[src/rtl/arb_lane_issue_buffer.sv]
// arb_lane_issue_buffer
// Requester-side companion to the round-robin arbiter. Each lane owns a small
// FIFO of pending payloads. A lane requests the arbiter whenever it holds an
// entry and the registered output stage can take a new one. A legal one-hot
// grant pops that lane's head into the output stage on the next edge. An
// illegal grant sets a sticky error flag and is otherwise ignored.
//
// Ports:
//   clk, reset    clock, asynchronous active-high reset
//   in_valid      per-lane enqueue strobe (dropped while the lane is full)
//   in_data       lane i payload at [i*DATAW +: DATAW]
//   in_ready      per-lane FIFO not full (combinational from state)
//   req           per-lane request to the arbiter (combinational)
//   grant_oh      one-hot grant from the arbiter, all-zero = no grant
//   out_valid     registered output holds a granted entry
//   out_data      granted payload
//   out_lane      index of the granted lane
//   out_ready     downstream accepts out_data this cycle
//   protocol_err  sticky flag, set on an illegal grant
module arb_lane_issue_buffer #(
  parameter int unsigned WIDTH = 16,
  parameter int unsigned DATAW = 32,
  parameter int unsigned DEPTH = 2
) (
  input  logic                     clk,
  input  logic                     reset,
  input  logic [WIDTH-1:0]         in_valid,
  input  logic [WIDTH*DATAW-1:0]   in_data,
  output logic [WIDTH-1:0]         in_ready,
  output logic [WIDTH-1:0]         req,
  input  logic [WIDTH-1:0]         grant_oh,
  output logic                     out_valid,
  output logic [DATAW-1:0]         out_data,
  output logic [$clog2(WIDTH)-1:0] out_lane,
  input  logic                     out_ready,
  output logic                     protocol_err
);

  localparam int unsigned LW = $clog2(WIDTH);
  localparam int unsigned PW = $clog2(DEPTH);
  localparam int unsigned CW = $clog2(DEPTH + 1);

  logic [DATAW-1:0] mem  [WIDTH][DEPTH];
  logic [PW-1:0]    wptr [WIDTH];
  logic [PW-1:0]    rptr [WIDTH];
  logic [CW-1:0]    cnt  [WIDTH];

  logic [WIDTH-1:0] push;
  logic [WIDTH-1:0] pop;
  logic             stage_free;
  logic             accept;
  logic             illegal;
  logic [LW-1:0]    grant_idx;
  logic [DATAW-1:0] grant_data;

  // Per-lane readiness, requests and push qualification.
  always_comb begin : lane_status
    stage_free = !out_valid || out_ready;
    in_ready   = '0;
    req        = '0;
    push       = '0;
    for (int unsigned i = 0; i < WIDTH; i++) begin
      in_ready[i] = (cnt[i] != CW'(DEPTH));
      req[i]      = (cnt[i] != '0) && stage_free;
      push[i]     = in_valid[i] && in_ready[i];
    end
  end

  // Grant qualification and one-hot to index/head-data mux.
  // The OR-reduction is only meaningful when accept is true (exactly one bit).
  always_comb begin : grant_decode
    accept     = $onehot(grant_oh) && ((grant_oh & req) == grant_oh);
    illegal    = (grant_oh != '0) && !accept;
    pop        = accept ? grant_oh : '0;
    grant_idx  = '0;
    grant_data = '0;
    for (int unsigned i = 0; i < WIDTH; i++) begin
      if (grant_oh[i]) begin
        grant_idx  = grant_idx | LW'(i);
        grant_data = grant_data | mem[i][rptr[i]];
      end
    end
  end

  // Payload storage; contents are don't-care while a lane is empty.
  always_ff @(posedge clk) begin : fifo_mem
    for (int unsigned i = 0; i < WIDTH; i++) begin
      if (push[i]) begin
        mem[i][wptr[i]] <= in_data[i*DATAW +: DATAW];
      end
    end
  end

  // FIFO pointers and occupancy; push+pop leaves cnt unchanged.
  always_ff @(posedge clk or posedge reset) begin : fifo_ctrl
    if (reset) begin
      for (int unsigned i = 0; i < WIDTH; i++) begin
        wptr[i] <= '0;
        rptr[i] <= '0;
        cnt[i]  <= '0;
      end
    end else begin
      for (int unsigned i = 0; i < WIDTH; i++) begin
        if (push[i]) begin
          wptr[i] <= wptr[i] + PW'(1);
        end
        if (pop[i]) begin
          rptr[i] <= rptr[i] + PW'(1);
        end
        case ({push[i], pop[i]})
          2'b10:   cnt[i] <= cnt[i] + CW'(1);
          2'b01:   cnt[i] <= cnt[i] - CW'(1);
          default: cnt[i] <= cnt[i];
        endcase
      end
    end
  end

  // Output stage: load on accept, drain on handshake, otherwise hold.
  // An illegal grant never loads; a pending handshake still drains.
  always_ff @(posedge clk or posedge reset) begin : out_stage
    if (reset) begin
      out_valid    <= 1'b0;
      out_data     <= '0;
      out_lane     <= '0;
      protocol_err <= 1'b0;
    end else begin
      if (accept) begin
        out_valid <= 1'b1;
        out_data  <= grant_data;
        out_lane  <= grant_idx;
      end else if (out_valid && out_ready) begin
        out_valid <= 1'b0;
      end
      if (illegal) begin
        protocol_err <= 1'b1;
      end
    end
  end

endmodule
[config.mk]
export PLATFORM = asap7
export DESIGN_NAME = arb_lane_issue_buffer
export DESIGN_NICKNAME = d
export VERILOG_FILES = /design/src/rtl/arb_lane_issue_buffer.sv
export SDC_FILE = /design/constraint.sdc
export NUM_CORES = 1
export LEC_CHECK = 0
export BUFFER_PORTS_ARGS = -buffer_cell BUFx2_ASAP7_75t_R
export CAP_MARGIN = 20
export CORE_ASPECT_RATIO = 2
export CORE_MARGIN = 1
export CORE_UTILIZATION = 25
export CORNER = WC
export CTS_CLUSTER_DIAMETER = 30
export DETAILED_ROUTE_END_ITERATION = 8
export PLACE_DENSITY_LB_ADDON = 0.25
export SLEW_MARGIN = 30
export SYNTH_ARGS = -nofsm -noshare
export SYNTH_HDL_FRONTEND = slang
export SYNTH_SLANG_ARGS = --single-unit
[constraint.sdc]
# times in ps, capacitances in fF
create_clock -name clk -period 1870 [get_ports clk]
set_input_delay 93.5 -clock clk [delete_from_list [all_inputs] [get_ports clk]]
set_output_delay 93.5 -clock clk [all_outputs]
set_load 1 [all_outputs]
* After elaboration in Yosys (flattened, before gate mapping)
Memory sizes are Yosys's and may differ from the RTL's. Cells that the tools add are included. Widths: inputs -> output; s select.
Operators by class: bitwise gates (word level) 48, add/subtract/negate cells 79, reduce and logical (&&, ||, !) cells 88, equal/unequal tests 50, order comparisons 48, multiplexer cells 162
Operators with widths (count):
- $mux 32 | 80
- $mux 64 | 16
- $demux 32 s1 | 16
- $or 32x32->32 | 15
- $reduce_bool 2->1 | 33
- $ge 2x2->1 const B | 32
- $not 1->2 | 32
- $pmux 2 s2 | 16
- $logic_and 1x1->1 | 51
- $add 1x1->1 const B | 32
- $add 2x1->2 const B | 16
- $eq 2x1->1 const B | 16
- $eq 2x2->1 const B | 16
- $lt 2x1->1 const B | 16
- $mux 4 | 8
- $ne 2x2->1 const B | 16
- $sub 2x1->2 const B | 16
- $mux 1 | 19
- $add 1x1->2 | 8
- $and 16x16->16 | 1
- $eq 16x16->1 | 1
- $mux 16 | 1
- $reduce_bool 16->1 | 1
- $add 2x2->3 | 4
- 7 further kinds | 13
Storage, ports and cells: word-level logic and storage cells 528, memories 1, memory bits (writable) 1024, output and inout bits 70, bits of input ports 547, flip-flop bits (word level) 102
Memory list:
- mem | depth 16, bits a word 64, rd ports 16, clocked after Yosys merged registers in 0, wr ports 16, RTL line 43 | logic [DATAW-1:0] mem [WIDTH][DEPTH];

* Logic depth before layout (Yosys ltp)
Gate-level depths: netlist (run 1).
depth in word-level cells 35, gate-level depth with buffers 13, mapped depth without buffers 9

* Least setup slack after synthesis (run 1)
OpenSTA, ideal clock, no wires.
path kind input to register, start in grant_oh[7], end reg cnt[11] in the netlist's numbering, stages on the path 12, data required time 1837.0 ps, buffers on the path 3, library setup time 33.0 ps, arrival 724.7 ps, slack 1112.3 ps, path through BUFx2 INVx1 FAx1 XNOR2x2 XNOR2x2 XOR2x2 MAJx2 BUFx2 OR5x1 NAND3x1 AO32x1 BUFx3
On the way: longest elaborated chain between the ends 9, elaborated cells between the ends (all ways) 13, classes of those cells add/sub (4); eq/ne (4); mux (2); bitwise (1); reduce/logical (2)
RTL lines:
- start, declared | RTL line 31 | input logic [WIDTH-1:0] grant_oh,
- $add 1x1->2 (not written as such) | RTL line 72 | accept = $onehot(grant_oh) && ((grant_oh & req) == grant_oh);
- $add 2x2->3 (not written as such) | RTL line 72
- $add 3x3->4 (not written as such) | RTL line 72
- $add 4x4->5 (not written as such) | RTL line 72
- $eq 5x1->1 | RTL line 72
- $logic_and 1x1->1 * | RTL line 72
- $mux 16 * | RTL line 74 | pop = accept ? grant_oh : '0;
- $eq 2x1->1 / $eq 2x2->1 (equally long branches) | RTL line 110 | case ({push[i], pop[i]})
- $pmux 2 s2 / $reduce_bool 2->1 (equally long branches)
- end signal, assigned by index | RTL line 111 | 2'b10: cnt[i] <= cnt[i] + CW'(1);
- end signal, assigned by index | RTL line 112 | 2'b01: cnt[i] <= cnt[i] - CW'(1);
- end signal, assigned by index | RTL line 113 | default: cnt[i] <= cnt[i];
- end, declared | RTL line 46 | logic [CW-1:0] cnt [WIDTH];
Mark *: on every way between the ends. The rest lies on a longest branch, timed or not. A chain may end at the register's enable or synchronous reset.

* Final worst setup path (run 1)
start in grant_oh[5], end reg cnt[27] in the netlist's numbering
Same word-level chain as after synthesis.

==> results of run 1 <==
-- path summary, 6_finish.rpt --
kind / start / end / slack [ps] / cells past startpoint
worst max register to register: out_valid / out_data[26] / 1072 / 8
min in group asynchronous: reset / wptr[4] / 26 / 4
max in group asynchronous: reset / out_data[25] / 1644 / 7
worst min-delay path: in_data[236] / mem[0][460] / 17 / 3
worst max-delay path: grant_oh[5] / cnt[27] / 1016 / 13
worst min register to register: mem[0][226] / mem[0][226] / 100 / 2
-- final cells by class --
class | instances | share of cell area (%)
inverter | 623 | 3.02
timing repair buffer | 1617 | 15.2
tie | 102 | 0.494
multi-input combinational | 3581 | 37.8
clock buffer | 95 | 3.58
tap | 711 | 2.30
clock inverter | 20 | 0.239
sequential | 1126 | 37.4
-- cells by family (layout without fill, tap and decap cells) --
| logic type | after synthesis | after routing | share of synthesized area [%] |
|---|---|---|---|
| adders and majority gates | 4 | 4 | 0.101 |
| buffers and inverters | 1049 | 2355 | 7.96 |
| and+or+nand+nor | 1890 | 1890 | 23.2 |
| xor gates and xnor gates | 71 | 71 | 1.54 |
| DFF | 1126 | 1126 | 45.7 |
| AOI/OAI and AO/OA | 1616 | 1616 | 21.4 |
| other | 1 | 102 | 0.00593 |
-- worst register-to-register path, delay by kind of cell (launching register included) --
kind,cells,stage delay (ps)
AND/OR/NAND/NOR,5,496
AO/OA/AOI/OAI,2,104
buffers and inverters,1,87
flip-flops,1,100
-- power breakdown --
group	total (uW)	switching [uW]	internal (uW)
clock	516	208	307
combinational	1060	484	567
sequential	1280	206	1070
total	2850	898	1940
-- stage by stage --
stage	area, um2	hold slack, ps	std cells	utilization (%)	power (uW)
after detailed placement	787	99.4	6848	26.8	2290
after floorplan	742	96.5	5858	-	2120
after global routing	903	3.24	7875	30.7	2950
final	903	16.9	7875	30.7	2850
after CTS	882	0.0691	7804	30.0	2820
after global placement	784	101	6832	26.7	2280
-- flip-flops by register name, indices dropped and copies added, names as in the netlist --
signal	cells
cnt	32
mem	1024
out_data	32
out_lane	4
out_valid	1
protocol_err	1
rptr	16
wptr	16
-- routing by layer --
metal,vias to the layer above,global-route usage [%],wire [um]
M5,6,1.37,513
M7,-,0,0
M2,30500,22.5,10700
M4,247,3.47,2610
M3,2631,14.5,9560
M1,21600,-,-
M6,0,0,0
-- cell usage in the layout (no fill, tap or decap), types with 3 or more instances in the layout --
master       netlist  routed
FAx1               3       3
BUFx12             0       3
NOR2x1          1038    1038
OR4x1            145     145
XNOR2x2           54      54
AO32x1            15      15
OR2x2              3       3
OA211x2          512     512
OA21x2            52      52
BUFx6f             2      25
NAND3x1           28      28
OR3x1              5       5
AND5x1             3       3
BUFx16f            0      60
BUFx2            409    1481
BUFx24             0      61
TIEHIx1            1     102
INVx1            623     623
INVx3              0      10
BUFx5              0      35
BUFx10             0      13
DFFHQNx1        1024    1024
BUFx12f            0       7
DFFASRHQNx1      102     102
BUFx3             13      13
BUFx4f             2      14
AO21x1          1029    1029
INVx5              0       5
AND2x2            36      36
XOR2x2            17      17
OR5x1             48      48
AND3x1            47      47
NAND2x1          533     533
-- what timing repair did --
action,in CTS,in global routing
endpoints found under the hold margin,1037,0
resized for setup,0,0
hold buffers,841,0
==> qor.yml, run 1 <==
synth_most_common_cell: "NOR2x1"
grt_pass1_vias: 46100
area.sequential_um2: 337
path_class: "in -> reg"
min_path_type: "in -> reg"
cp-start-kind: "input port"
tns_ps: 0
worst_pin_slew_ps: 231
numClockSinks: 1126
grt_pass1_wl_um: 32000
report.final.slew_viol_count: 0
drive_gt1_share_pct: 33.7
drc_errors: 0
die_area_um2: 3180
core-area_um2: 2940
start_util_pct: 25.1
p_per_area_nw_per_um2: 3160
fin_crit_sh_pct: 45.7
routedWlPerCell_um: 2.97
netlist.area_leader.share_pct: 40.5
synth_seq_area_share_pct: 45.7
p_leak_uw: 10.6
crit_path_end_kind: "register"
cts_tree: "done"
fmax_mhz: 1170
cp_top_family: "buffers and inverters"
grt_setup_unrepaired: "no"
cts_made_buffers: 61
rows: 284
max-clock-path-buffers: 3
cts_max_level: 2
place_ws_ps: 884
dieWidth_um: 40.4
synth_common_cells: "1,038 x NOR2x1, 1,029 x AO21x1, 1,024 x DFFHQNx1"
syn_area_um2: 737
crit_required_ps: 1966
grt-ovfl-total: 0
max-slew-margin-rel_pct: 27.7
ys_ff_latch: 1126
syn_to_final_growth_pct: 22.4
synth_top_cell_by_area: "DFFHQNx1"
first_pass_iters: 6
setup_slack_ps: 1016
ios: 617
wl_um: 23400
async_flop_share_pct: 9.06
gp_congestion: 0.564
die_h_um: 78.8
fin_worst_skew_ps: 16.5
num_antenna_cells: 0
status: "finished clean"
synth_area_leaders: "DFFHQNx1 40%, NOR2x1 12%, AO21x1 12%, OA211x2 8.1%, NAND2x1 6.3%"
vias_per_cell: 6.97
syn_inst: 5757
ys.flop_type: "DFFHQNx1"
port_buffers: 616
drtAntennaViolNets: 0
vias: 54900
crit_fanout: 43
drt-initial-drc-count: 1020
crit_slowest_cell: "FAx1"
avgSynthCellArea_um2: 0.128
finalHoldViolCount: 0
fin_crit_ps: 854
yosysWarnings: 1
clkTransAtPathRegs_ps: 27
dp_hpwl_um: 17200
cts_root_buf: "BUFx16f"
nets: 7662
multi_input_area_um2: 341
synth_cell_type_count: 34
cap_violations: 0
path_common_cell: "XNOR2x2"
grtUsageTotal_pct: 8.48
insertion_delay_ps: 141
ir_drop_v: 0.00116
cp_cell_sequence: "BUFx2 > INVx1 > FAx1 > XNOR2x2 > XNOR2x2 > XNOR2x2 > AO21x1 > AND5x1 > BUFx3 > BUFx3 > BUFx5 > AO211x2 > AO32x1"
worstPathArrival_ps: 951
setup_violations: 0
n_fill_cell: 13800
cp_num_buf_inv: 5
cts_setup_buffers: 0
slowest_delay_ps: 147
grt_start_max_net_pins: 66
Power figures use the tool's default switching activity.
==> run 2: changes to the inputs <==
==> constraint.sdc (replaced) <==
# times in ps, capacitances in fF
create_clock -name clk -period 825 [get_ports clk]
set_input_delay 41.25 -clock clk [delete_from_list [all_inputs] [get_ports clk]]
set_output_delay 41.25 -clock clk [all_outputs]
set_load 1 [all_outputs]
==> run 2 against run 1 <==
Against the previous run:
- worst hold slack got worse by 13 ps
- first-iteration DRC count increased by 13%
- design area rose by 12%
- global-route usage up 0.17 points
- die area is the same
- largest power group unchanged
==> qor.yml, run 2 (same netlist as run 1, synthesis figures left out) <==
status: "finished clean"
power.switching_uw: 2160
max-slew-margin-rel_pct: 31.1
pwr-share-comb_pct: 40.6
wl_um: 24500
report.final.slew_viol_count: 0
min_path_type: "in -> reg"
p_per_area_nw_per_um2: 6830
worstPathArrival_ps: 795
fin_crit_sh_pct: 84.2
path_class: "reg -> reg"
cts_tree: "done"
vias: 62100
n_fill_cell: 14300
grt_pass1_vias: 49400
fin_crit_ps: 694
ir_drop_v: 0.00286
p_leak_uw: 11.9
insertion_delay_ps: 145
start_util_pct: 25.1
sw_frac_of_total_pct: 31.4
dieWidth_um: 40.4
vias_per_cell: 6.63
cts_resized: 0
nets: 9154
cap_violations: 0
largest_reg_flops: 1024
setup_violations: 0
max-clock-path-buffers: 3
die_h_um: 78.8
drc_errors: 0
num_antenna_cells: 0
cts_setup_buffers: 0
cts_root_buf: "BUFx16f"
first_pass_iters: 5
tns_ps: 0
fin_worst_skew_ps: 22.4
finalHoldViolCount: 0
syn_to_final_growth_pct: 36.8
die_area_um2: 3180
crit_fanout: 26
cts_max_level: 2
ios: 617
grt_pass1_wl_um: 32900
crit_path_end_kind: "register"
share_clk_of_total_power_pct: 17.4
routedWlPerCell_um: 2.62
power_frac_seq_pct: 42.0
clkTransAtPathRegs_ps: 24
worst_pin_slew_ps: 220
setup_slack_ps: 131
drt-initial-drc-count: 1154
holdBufCountCts: 1399
grtUsageTotal_pct: 8.65
place_ws_ps: 83.8
final_common_cell: "BUFx2"
grt_start_max_net_pins: 66
grt-ovfl-total: 0
port_buffers: 616
grt_setup_unrepaired: "no"
layout_common_cells: "2,976 x BUFx2, 1,038 x NOR2x1, 1,029 x AO21x1, 1,024 x DFFHQNx1, 623 x INVx1"
crit_required_ps: 926
cp-start-kind: "register"
fmax_mhz: 1440
core-area_um2: 2940
rows: 284
numClockSinks: 1126
dp_hpwl_um: 17600
intPower_uw: 4720
gp_congestion: 0.570
drive_gt1_share_pct: 45.1
cts_made_buffers: 61
drtAntennaViolNets: 0
run 2: area by class of cell:
class | count | area [um2] | share of cell area, %
Multi-Input combinational cell | 3581 | 341 | 33.8
Sequential cell | 1126 | 337 | 33.4
Timing Repair Buffer | 3109 | 242 | 23.9
Clock buffer | 90 | 32.7 | 3.24
Inverter | 623 | 27.3 | 2.71
Tap cell | 711 | 20.7 | 2.05
Tie cell | 102 | 4.46 | 0.442
Clock inverter | 26 | 3.47 | 0.344
run 2: layer usage:
layer / track usage (%) / wire length [um] / part of all wire (%)
M2: 22.2 / 10900 / 44
M3: 15.4 / 10600 / 43
M4: 3.74 / 2660 / 11
M5: 1.37 / 437 / 1.8
M6: 0 / 0 / 0
M7: 0 / 0 / 0
run 2: stage by stage:
step                      hold WS [ps]  utilization, %  cell area [um2]  std cells  total power [uW]
final                             3.97            34.3             1010       9368              6890
after global routing             0.684            34.3             1010       9368              7140
after CTS                        -84.2            31.5              927       8388              6630
after detailed placement          81.8            26.8              789       6873              5180
after global placement            81.8            26.8              786       6855              5170
after floorplan                   54.0               -              742       5858              4790
run 2: critical path: stages, from the launching register on:
cell and delay (ps):
DFFASRHQNx1 100, NOR2x2 77, OA21x2 63, OR4x1 60, OR5x1 77, BUFx2 59
OR5x1 104, NAND3x1 39, AO32x1 41, BUFx2 28
run 2: power groups by stage:
stage               registers [uW]  logic [uW]  clock network [uW]
floorplan                     2890        1900                   0
global placement              2940        2230                   0
detailed placement            2940        2240                   0
CTS                           2900        2520                1210
global route                  2930        2950                1250
finish                        2900        2800                1200
run 2: path summary, 6_finish.rpt:
check | startpoint | to | slack, ps | cells past startpoint
worst min register to register | protocol_err | protocol_err | 101 | 2
worst max register to register | out_valid | cnt[25] | 131 | 9
worst max-delay path | out_valid | cnt[25] | 131 | 9
min in group asynchronous | reset | wptr[1] | 22 | 6
worst min-delay path | in_data[354] | mem[1][226] | 4 | 4
max in group asynchronous | reset | cnt[6] | 669 | 8
==> run 3: changes to the inputs <==
==> constraint.sdc (replaced) <==
# times in ps, capacitances in fF
create_clock -name clk -period 560 [get_ports clk]
set_input_delay 28 -clock clk [delete_from_list [all_inputs] [get_ports clk]]
set_output_delay 28 -clock clk [all_outputs]
set_load 1 [all_outputs]
==> run 3 against run 2 <==
Against the previous run:
- the flow now finishes with violations (negative setup slack)
- via count is 3.2% higher
- combinational power is 50% higher
- clock power is 45% higher
- largest power group unchanged
==> qor.yml, run 3 (same netlist as run 1, synthesis figures left out) <==
whs_ps: 8.85
fin_crit_ps: 615
fmax_mhz: 1630
drt-initial-drc-count: 1407
setup_violations: 83
routedWlPerCell_um: 2.60
wl_um: 25300
clkTransAtPathRegs_ps: 24
cap_violations: 0
max-slew-margin-rel_pct: 28.6
p_per_area_nw_per_um2: 9880
multi_input_area_um2: 342
drc_errors: 0
grt_setup_unrepaired: "yes"
crit_path_end_kind: "register"
numClockSinks: 1126
fin_worst_skew_ps: 17.3
cts_made_buffers: 61
first_pass_iters: 6
report.final.slew_viol_count: 0
grt-ovfl-total: 0
dieWidth_um: 40.4
grtUsageTotal_pct: 8.81
worstPathArrival_ps: 723
largest_reg_flops: 1024
insertion_delay_ps: 142
failed_checks: "negative setup slack"
path_class: "reg -> reg"
crit_fanout: 13
place_ws_ps: -116
min_path_type: "in -> reg"
fin_crit_sh_pct: 110
vias_per_cell: 6.59
finalHoldViolCount: 0
status: "finished with violations"
drtAntennaViolNets: 0
setup_slack_ps: -55.1
dp_hpwl_um: 18500
num_antenna_cells: 0
cp-start-kind: "register"
die_area_um2: 3180
cts_max_level: 2
worst_pin_slew_ps: 229
max-clock-path-buffers: 3
die_h_um: 78.8
final_common_cell: "BUFx2"
vias: 64100
ir_drop_v: 0.00408
area.sequential_um2: 337
gp_congestion: 0.578
cts_root_buf: "BUFx16f"
syn_to_final_growth_pct: 39.6
crit_required_ps: 668
ios: 617
grt_start_max_net_pins: 65
p_leak_uw: 12.1
drive_gt1_share_pct: 47.4
grt_pass1_wl_um: 33600
n_fill_cell: 14200
cts_tree: "done"
port_buffers: 616
grt_pass1_vias: 50800
start_util_pct: 25.1
nets: 9514
layout_common_cells: "3,308 x BUFx2, 1,038 x NOR2x1, 1,029 x AO21x1, 1,024 x DFFHQNx1, 617 x INVx1"
core-area_um2: 2940
rows: 284
## run 3: cell types whose count changed in the layout (fill, tap and decap cells not counted), sizes merged
cell,delta
INV,-10
BUF,+370
CKINVDC,-1
## run 3: layout make-up
cell class,instances,share of cell area (%)
clock buffer,100,3.20
clock inverter,15,0.231
inverter,623,2.67
multi-input combinational,3581,33.2
sequential,1126,32.8
tap,711,2.01
tie,102,0.433
timing repair buffer,3469,25.5
## run 3: where the power goes
| part | internal [uW] | switching, uW | total, uW | leakage, uW |
|---|---|---|---|---|
| Combinational | 2340 | 1830 | 4190 | 8.05 |
| Sequential | 3570 | 671 | 4240 | 3.34 |
| Clock | 1040 | 702 | 1740 | 0.757 |
## run 3: path summary, 6_finish.rpt
| path | depth (start not counted) | slack (ps) | startpoint | endpoint |
|---|---|---|---|---|
| max in group asynchronous | 6 | 464 | reset | rptr[8] |
| worst min register to register | 2 | 103 | protocol_err | protocol_err |
| worst min-delay path | 5 | 9 | in_data[132] | mem[0][292] |
| min in group asynchronous | 6 | 24 | reset | out_valid |
| worst max-delay path | 9 | -55 | out_valid | cnt[30] |
| worst max register to register | 9 | -55 | out_valid | cnt[30] |
## run 3: routing by layer
metal,up-vias,global-route usage [%],wire length (um)
M3,3266,15.8,10900
M4,246,3.53,2750
M5,6,1.06,386
M7,-,0,0
M2,35300,22.9,11200
M1,25300,-,-
M6,0,0,0
## run 3: per-stage QoR
stage	std cells	power (uW)	setup TNS, ps	instance area, um2	util [%]
after floorplan	5858	7060	-3172	744	-
after global placement	7043	7710	-7954	804	27.3
after detailed placement	7045	7720	-7935	804	27.3
after CTS	8606	9840	-3235	945	32.2
after global routing	9727	10500	-4386	1030	35.0
final	9727	10200	-3408	1030	35.0
## run 3: repair_timing
action | 4_1_cts | 5_1_grt
cloned | 2 | 1
resized for setup | 13 | 7
hold buffers | 1435 | 1106
pin swaps | 18 | 19
endpoints found under the setup margin | 86 | 86
setup buffers | 9 | 4
endpoints found under the hold margin | 1108 | 567
## run 3: worst max-delay path: stages, from the launching register on
cell         delay [ps]
DFFASRHQNx1         101
NOR2x2               26
BUFx6f               37
OA21x2               43
OR4x1                59
OR5x1                98
BUFx3                49
OR5x1                87
BUFx2                42
XNOR2x2              42
